--- src/rtl/keypad_scanner.sv ---
// keypad_scanner: scans a 4x4 active-low matrix keypad, synchronises and
// debounces the rows, and reports one stable key code plus a held level.
//
// Parameters:
//   SCAN_CYCLES      clk cycles each column is driven low (>= 4)
//   DEBOUNCE_CYCLES  consecutive stable cycles to accept a press or release
//   REPEAT_CYCLES    auto-repeat period while held (KEYPAD_REPEAT_EN only)
// Ports:
//   clk             in   master clock
//   rst             in   asynchronous reset, active-high
//   row[3:0]        in   keypad rows, active-low, row[0] = top row
//   col[3:0]        out  keypad columns, active-low one-hot, col[0] = left
//   dec[3:0]        out  code of the last accepted key
//   button_pressed  out  high while the accepted key is held (debounced)
// Build option:
//   KEYPAD_REPEAT_EN  when defined, button_pressed drops for one cycle every
//                     REPEAT_CYCLES while a key stays held.
module keypad_scanner #(
    parameter int unsigned SCAN_CYCLES     = 250000,
    parameter int unsigned DEBOUNCE_CYCLES = 1000000,
    parameter int unsigned REPEAT_CYCLES   = 50000000
) (
    input  logic       clk,
    input  logic       rst,
    input  logic [3:0] row,
    output logic [3:0] col,
    output logic [3:0] dec,
    output logic       button_pressed
);

    typedef enum logic [1:0] {
        SCAN    = 2'd0,
        CONFIRM = 2'd1,
        HELD    = 2'd2
    } state_t;

    localparam logic [31:0] SCAN_LAST = 32'(SCAN_CYCLES - 1);
    localparam logic [31:0] DEB_LAST  = 32'(DEBOUNCE_CYCLES - 1);

    state_t      state_q, state_d;
    logic [3:0]  sync_q;
    logic [3:0]  rs_q;
    logic [1:0]  col_idx_q, col_idx_d;
    logic [31:0] scan_cnt_q, scan_cnt_d;
    logic [31:0] cnt_q, cnt_d;
    logic [1:0]  cand_row_q, cand_row_d;
    logic [3:0]  dec_q, dec_d;
    logic        btn_q, btn_d;

    logic        slot_end;
    logic        hit;
    logic [1:0]  hit_row;
    logic        cand_low;
    logic        deb_done;
    logic [31:0] cnt_inc;

`ifdef KEYPAD_REPEAT_EN
    localparam logic [31:0] REP_LAST = 32'(REPEAT_CYCLES - 1);
    logic [31:0] rep_cnt_q, rep_cnt_d;
`else
    // Keeps the repeat period referenced in builds without auto-repeat.
    logic [31:0] rep_unused;
    assign rep_unused = 32'(REPEAT_CYCLES);
`endif

    function automatic logic [3:0] key_code(
        input logic [1:0] r,
        input logic [1:0] c
    );
        logic [3:0] code;
        code = 4'h0;
        unique case ({r, c})
            4'h0: code = 4'h1;
            4'h1: code = 4'h2;
            4'h2: code = 4'h3;
            4'h3: code = 4'hA;
            4'h4: code = 4'h4;
            4'h5: code = 4'h5;
            4'h6: code = 4'h6;
            4'h7: code = 4'hB;
            4'h8: code = 4'h7;
            4'h9: code = 4'h8;
            4'hA: code = 4'h9;
            4'hB: code = 4'hC;
            4'hC: code = 4'h0;
            4'hD: code = 4'hF;
            4'hE: code = 4'hE;
            4'hF: code = 4'hD;
        endcase
        return code;
    endfunction

    assign slot_end = (scan_cnt_q == SCAN_LAST);
    assign hit      = (rs_q != 4'hF);
    assign cand_low = ~rs_q[cand_row_q];
    assign deb_done = (cnt_q == DEB_LAST);
    // Saturating increment so the counter can never wrap back to zero.
    assign cnt_inc  = (cnt_q == '1) ? cnt_q : cnt_q + 32'd1;

    // Lowest row index wins when several rows are low.
    always_comb begin
        hit_row = 2'd3;
        if (!rs_q[0]) begin
            hit_row = 2'd0;
        end else if (!rs_q[1]) begin
            hit_row = 2'd1;
        end else if (!rs_q[2]) begin
            hit_row = 2'd2;
        end
    end

    // State register.
    always_ff @(posedge clk or posedge rst) begin
        if (rst) begin
            state_q <= SCAN;
        end else begin
            state_q <= state_d;
        end
    end

    // Next-state logic.
    always_comb begin
        state_d = state_q;
        unique case (state_q)
            SCAN: begin
                if (slot_end && hit) begin
                    state_d = CONFIRM;
                end
            end
            CONFIRM: begin
                if (!cand_low) begin
                    state_d = SCAN;
                end else if (deb_done) begin
                    state_d = HELD;
                end
            end
            HELD: begin
                if (!cand_low && deb_done) begin
                    state_d = SCAN;
                end
            end
            default: state_d = SCAN;
        endcase
    end

    // Datapath next-state: scan position, debounce counter, result.
    always_comb begin
        col_idx_d  = col_idx_q;
        scan_cnt_d = scan_cnt_q;
        cnt_d      = cnt_q;
        cand_row_d = cand_row_q;
        dec_d      = dec_q;
        btn_d      = btn_q;
`ifdef KEYPAD_REPEAT_EN
        rep_cnt_d  = '0;
`endif
        unique case (state_q)
            SCAN: begin
                if (slot_end) begin
                    scan_cnt_d = '0;
                    if (hit) begin
                        cand_row_d = hit_row;
                        cnt_d      = '0;
                    end else begin
                        col_idx_d = col_idx_q + 2'd1;
                    end
                end else begin
                    scan_cnt_d = scan_cnt_q + 32'd1;
                end
            end
            CONFIRM: begin
                if (!cand_low) begin
                    col_idx_d = col_idx_q + 2'd1;
                    cnt_d     = '0;
                end else if (deb_done) begin
                    dec_d = key_code(cand_row_q, col_idx_q);
                    btn_d = 1'b1;
                    cnt_d = '0;
                end else begin
                    cnt_d = cnt_inc;
                end
            end
            HELD: begin
                if (cand_low) begin
                    cnt_d = '0;
                end else if (deb_done) begin
                    btn_d     = 1'b0;
                    cnt_d     = '0;
                    col_idx_d = col_idx_q + 2'd1;
                end else begin
                    cnt_d = cnt_inc;
                end
`ifdef KEYPAD_REPEAT_EN
                // Release wins; btn_q low inside HELD marks a dropout cycle,
                // which does not count towards the next period.
                if (!(!cand_low && deb_done)) begin
                    if (!btn_q) begin
                        btn_d = 1'b1;
                    end else if (rep_cnt_q == REP_LAST) begin
                        btn_d = 1'b0;
                    end else begin
                        rep_cnt_d = rep_cnt_q + 32'd1;
                    end
                end
`endif
            end
            default: ;
        endcase
    end

    // Idle rows are pulled up, so the synchroniser resets to all-high.
    always_ff @(posedge clk or posedge rst) begin
        if (rst) begin
            sync_q     <= 4'hF;
            rs_q       <= 4'hF;
            col_idx_q  <= 2'd0;
            scan_cnt_q <= '0;
            cnt_q      <= '0;
            cand_row_q <= 2'd0;
            dec_q      <= 4'h0;
            btn_q      <= 1'b0;
        end else begin
            sync_q     <= row;
            rs_q       <= sync_q;
            col_idx_q  <= col_idx_d;
            scan_cnt_q <= scan_cnt_d;
            cnt_q      <= cnt_d;
            cand_row_q <= cand_row_d;
            dec_q      <= dec_d;
            btn_q      <= btn_d;
        end
    end

`ifdef KEYPAD_REPEAT_EN
    always_ff @(posedge clk or posedge rst) begin
        if (rst) begin
            rep_cnt_q <= '0;
        end else begin
            rep_cnt_q <= rep_cnt_d;
        end
    end
`endif

    // Outputs.
    always_comb begin
        col            = ~(4'b0001 << col_idx_q);
        dec            = dec_q;
        button_pressed = btn_q;
    end

endmodule

--- config.mk ---
export PLATFORM = asap7
export DESIGN_NAME = keypad_scanner
export DESIGN_NICKNAME = d
export VERILOG_FILES = /design/src/rtl/keypad_scanner.sv
export SDC_FILE = /design/constraint.sdc
export NUM_CORES = 1
export LEC_CHECK = 0
export ABC_AREA = 1
export BUFFER_PORTS_ARGS = -buffer_cell BUFx2_ASAP7_75t_R
export CAP_MARGIN = 0
export CORE_ASPECT_RATIO = 1.5
export CORE_MARGIN = 0.75
export CORE_UTILIZATION = 57
export CORNER = WC
export DETAILED_ROUTE_END_ITERATION = 8
export PLACE_DENSITY_LB_ADDON = 0.05
export SLEW_MARGIN = 15
export SYNTH_ARGS = -nofsm -noshare
export SYNTH_HDL_FRONTEND = slang
export SYNTH_SLANG_ARGS = --single-unit
--- constraint.sdc ---
# times in ps, capacitances in fF
create_clock -name clk -period 560 [get_ports clk]
set_input_delay 28 -clock clk [delete_from_list [all_inputs] [get_ports clk]]
set_output_delay 28 -clock clk [all_outputs]
set_load 2 [all_outputs]
Word level (Yosys, flattened, before mapping)
Memories as Yosys holds them, arrays and structs flattened. A register that Yosys moved wholly into a read port is not among the register bits.
Cells that the tools add are included.
{"block": "totals", "ff_bits": 79, "mem_bits_ro": 64, "in_bits": 6, "out_inout_bits": 9, "wordCells": 73, "mem_count": 1}
{"block": "op_classes", "n_addsub": 3, "order_cmp": 1, "eq_ne": 17, "shift": 1, "muxes": 29, "bitwise": 2, "n_reduce_logical": 11}
{"name": "(name not given)", "words": 16, "width": 4, "read_ports": 1, "rd_clocked_by_memory_dff": 1, "write_ports": 0, "line": "72", "rtl": "unique case ({r, c})"}
{"op": "2-to-1 mux 32 bit", "count": 7}
{"op": "case mux 32 bit (3 select lines)", "count": 1}
{"op": "adder 32 x 1 -> 32 bit, second input constant", "count": 2}
{"op": "equality test 32 x 18 -> 1 bit, second input constant", "count": 1}
{"op": "equality test 32 x 20 -> 1 bit, second input constant", "count": 1}
{"op": "equality test 32 bit, second input constant", "count": 1}
{"op": "2-to-1 mux 2 bit", "count": 11}
{"op": "inequality test 2 bit, second input constant", "count": 10}
{"op": "case mux 2 bit (3 select lines)", "count": 2}
{"op": "AND reduction 3 bit", "count": 4}
{"op": "2-to-1 mux 1 bit", "count": 6}
{"op": "AND reduction 6 bit", "count": 1}
{"op": "AND reduction 5 bit", "count": 1}
{"op": "inequality test 4 bit, second input constant", "count": 1}
{"op": "inverter 4 bit", "count": 1}
{"op": "left shift 1 x 2 -> 4 bit, first input constant", "count": 1}
{"op": "< comparator 2 x 3 -> 1 bit, second input constant", "count": 1}
{"op": "inequality test 3 bit, second input constant", "count": 1}
{"op": "nonzero test 3 bit", "count": 1}
{"op": "adder 2 x 1 -> 2 bit, second input constant", "count": 1}
{"op": "binary-select mux 1 bit (select 2 bit)", "count": 1}
{"op": "equality test 2 x 1 -> 1 bit, second input constant", "count": 1}
{"op": "equality test 2 bit, second input constant", "count": 1}
{"op": "logical AND 1 bit", "count": 2}
{"op": "4 further kinds", "count": 4}

Depth between registers and ports, before layout
{"block": "logic_depth", "ltp_word": 5, "depth_mapped": 12, "depth_no_buf": 10}

Worst setup path after synthesis
OpenSTA, ideal clock, no wires.
{"block": "synth_path", "path_type": "register to register", "from": "register cnt_q[25]", "to": "register cnt_q[4]", "setup_time_ps": 39.9, "arrival_ps": 430.2, "required_ps": 520.1, "path_slack_ps": 89.9, "stages_incl_launch_ff": 10, "n_path_buf": 1, "period_less_slack_ps": 470.1, "cell_sequence": "DFFASRHQNx1 NOR2x1 AND4x2 NAND2x1 NOR2x2 INVx8 BUFx12f OAI21x1 NAND2x1 OAI21x1"}
{"block": "synth_between", "elab_chain_cells": 5, "elab_cells_between_ends": 7, "classes_between": "2 x eq/ne; 5 x mux"}
{"element": "start: declaration", "line": "45", "rtl": "logic [31:0] cnt_q, cnt_d;"}
{"element": "start signal: assignment", "line": "227", "rtl": "cnt_q <= cnt_d;"}
{"element": "equality test 32 bit", "line": "98", "rtl": "assign cnt_inc = (cnt_q == '1) ? cnt_q : cnt_q + 32'd1;"}
{"element": "2-to-1 mux 32 bit", "line": "98"}
{"element": "2-to-1 mux 32 bit (*)", "line": "175, 186"}
{"element": "2-to-1 mux 32 bit, on equally long branches", "line": "184, 172"}
{"element": "case mux 32 bit (3 select lines) (*)", "line": "157", "rtl": "unique case (state_q)"}
Mark *: on every way between the ends. The rest lies on a longest branch, timed or not.
A chain may end at the register's enable or synchronous reset.

Worst setup path after layout
{"block": "layout_path", "from": "register cnt_q[4]", "to": "register cnt_q[19]"}
{"block": "layout_between", "elab_chain_cells": 5, "elab_cells_between_ends": 8, "classes_between": "1 x add/sub; 2 x eq/ne; 5 x mux"}
{"element": "adder 32 x 1 -> 32 bit or equality test 32 bit (tied branches)", "line": "98"}
{"element": "2-to-1 mux 32 bit", "line": "98"}
{"element": "2-to-1 mux 32 bit (*)", "line": "175, 186"}
{"element": "2-to-1 mux 32 bit, on equally long branches", "line": "184, 172"}
{"element": "case mux 32 bit (3 select lines) (*)", "line": "157"}
Marked as above.

==> impl_metrics.tcl <==
set metrics [dict create \
    crit_start "cnt_q[4]$_DFFE_PP0P_" \
    crit_buf_inv 2 \
    worst_pin_slew_ps 175.4 \
    ys.flop_type "DFFASRHQNx1" \
    dr_wl_m4_um 60 \
    fmaxAchievable_mhz 1909 \
    cts_buffers 9 \
    initialDrtViolationCount 84 \
    m3_length_um 1005 \
    post_dp_cell_area_um2 93.81 \
    worst_hold_path_type "in2reg" \
    postCtsSetupRepairBufs 0 \
    critical_path_arrival_ps 592 \
    area_delta_synth_final_pct 13.23 \
    grt_pass1_vias 5705 \
    post-route-drc-count 0 \
    top_layer "M5" \
    grt_overflow 0 \
    dpl.hpwl_um 1227 \
    wl_per_cell_um 1.757 \
    cp-start-kind "flip-flop" \
    path_cells "NOR2x1, INVx1, NOR2x1, AND2x2, AND2x2, AOI21x1, BUFx6f, OAI21x1, NAND2x1" \
    cts-root-buf "BUFx4" \
    numPortBuffers 14 \
    fin_util 0.6588 \
    die_w_um 11.55 \
    cp_slowest_cell "DFFASRHQNx1" \
    reg2regPathDepth 9 \
    grt_pass1_wl_um 2671 \
    slew_violations 0 \
    fin_nets 791 \
    ys_types 38 \
    io_pins 15 \
    ys_ff_latch 83 \
    synth_seq_area_share 0.3645 \
    tns_ps 0 \
    stdcell_area_um2 97.73 \
    clkTransAtPathRegs_ps 43 \
    gp_congestion 0.5350 \
    wirelength_um 1581 \
    initial_utilization 0.5818 \
    skew_ps 7.874 \
    async_reset_ff_frac 1.000 \
    final_common_cell "NAND2x1" \
    path_depth 9 \
    firstDrtPassIters 3 \
    clk_path_buf_depth 2 \
    cp_top_family "simple AND/OR/NAND/NOR gates" \
    die_y_um 16.57 \
    whs_ps 5.812 \
    dieArea_um2 191.3 \
    status "complete, no violations" \
    hold_viol 0 \
    period_share 0.9353 \
    max-cap-violations 0 \
    setup-violations-final 0 \
    place_ws_ps 46.14 \
    fin_cells 900 \
    crit_fanout 30 \
    place_inst 865 \
    fp-row-count 55 \
    layout-drive-gt1-share 0.2063 \
    cts_resized 0 \
    core_um2 148.4 \
    grt_max_degree 67 \
    peakVddDrop_mv 1.321 \
    pwr_density_cell_nw_per_um2 3119 \
    cts-htree-levels 3 \
    via_per_inst 6.356 \
    clkSinkCount 83 \
    period_needed_ps 523.8 \
    ant_nets 0 \
    holdPathStages 4 \
    worstPathRequired_ps 628 \
    path_class "reg2reg" \
    syn_area_um2 86.31 \
    rsz0062_at_grt "no" \
    insertion_delay_ps 96 \
    power_uw 304.8 \
    grt_usage 0.1056 \
    critPathMaxStageDelay_ps 121 \
    cts_tree "built" \
    most-common-layout-cells "NAND2x1 (107), NOR2x1 (93), DFFASRHQNx1 (83), TIEHIx1 (83), INVx1 (79)" \
    worst_hold_startpoint "row[3]" \
    n_antenna_cell 0 \
    end_kind "flip-flop" \
    wl_m2_um 496 \
    dr_total_vias 5720 \
    slew_headroom 0.4520 \
    r2r-start "cnt_q[4]$_DFFE_PP0P_" \
    yosys_warnings 1 \
    synth_cells 657 \
    fin_ws_ps 36.22 \
    avgSynthCellArea_um2 0.1314 \
    leakagePower_nw 1090 \
]
[final timing paths]
check | endpoint | slack [ps]
worst max-delay path | cnt_q[19]$_DFFE_PP0P_ | 36
worst min-delay path | sync_q[3]$_DFF_PP1_ | 6
worst max register to register | cnt_q[19]$_DFFE_PP0P_ | 36
worst min register to register | rs_q[1]$_DFF_PP1_ | 69
max in group asynchronous | cnt_q[15]$_DFFE_PP0P_ | 430
min in group asynchronous | scan_cnt_q[1]$_DFFE_PP0P_ | 13
[flip-flops by register name (all words and copies together) (netlist names)]
register	flops
button_pressed	1
cand_row_q	2
cnt_q	32
col_idx_q	2
dec	4
rs_q	4
scan_cnt_q	32
state_q	2
sync_q	4
[cells in the mapped netlist (all sizes together), types with 2 or more instances]
library cell,instances,area (um2)
NAND2,110,9.798
NOR2,98,8.865
DFFASRHQN,83,31.46
INV,83,3.791
OAI21,78,9.098
AND2,35,3.120
AND3,32,2.799
XOR2,27,4.330
AND4,22,2.260
BUF,21,2.187
AO21,12,1.050
NOR3,11,1.764
NAND3,8,1.414
AOI21,7,0.8165
OR3,7,0.6124
XNOR2,7,1.123
OA21,6,0.6124
AOI211,2,0.3499
OR4,2,0.2041
[power by group]
group	leakage (nW)	total (mW)	internal, mW	switching [mW]
Combinational	887	0.107	0.0430	0.0630
Sequential	171	0.106	0.0965	0.00981
Clock	31.9	0.0914	0.0390	0.0524
[kinds of logic after synthesis]
kind of cell               share of synthesized area
DFF                                           0.3645
other                                      0.0005068
buffers and inverters                        0.06926
and+or+nand+nor                               0.3596
adders and majority gates                   0.001520
AOI/OAI and AO/OA                             0.1414
xor gates and xnor gates                     0.06318
[worst register-to-register path, stage by stage (launching register included)]
cell and delay, ps:
DFFASRHQNx1 121, NOR2x1 48, INVx1 46, NOR2x1 45, AND2x2 49, AND2x2 35, AOI21x1 20, BUFx6f 65
OAI21x1 45, NAND2x1 22
[cell type report]
cell class	instances	area [um2]
clock buffers	11	1.327
fillers	806	50.62
flip-flops and latches	83	31.46
well taps	110	3.208
multi-input cells	469	48.83
clock inverters	5	0.7144
tie cells	83	3.630
repair buffers	56	4.724
inverters	83	3.835
[routing by layer]
layer  GRT usage  up-vias
M1             -     2262
M2        0.1958     3257
M3        0.2710      176
M4       0.01599       25
M5       0.01760        0
M6             0        0
M7             0        -
[timing repair]
item	4_1_cts	5_1_grt
hold endpoints to repair	61	34
hold buffers	13	4
setup endpoints to repair	0	0
(Power assumes the default switching activity.)
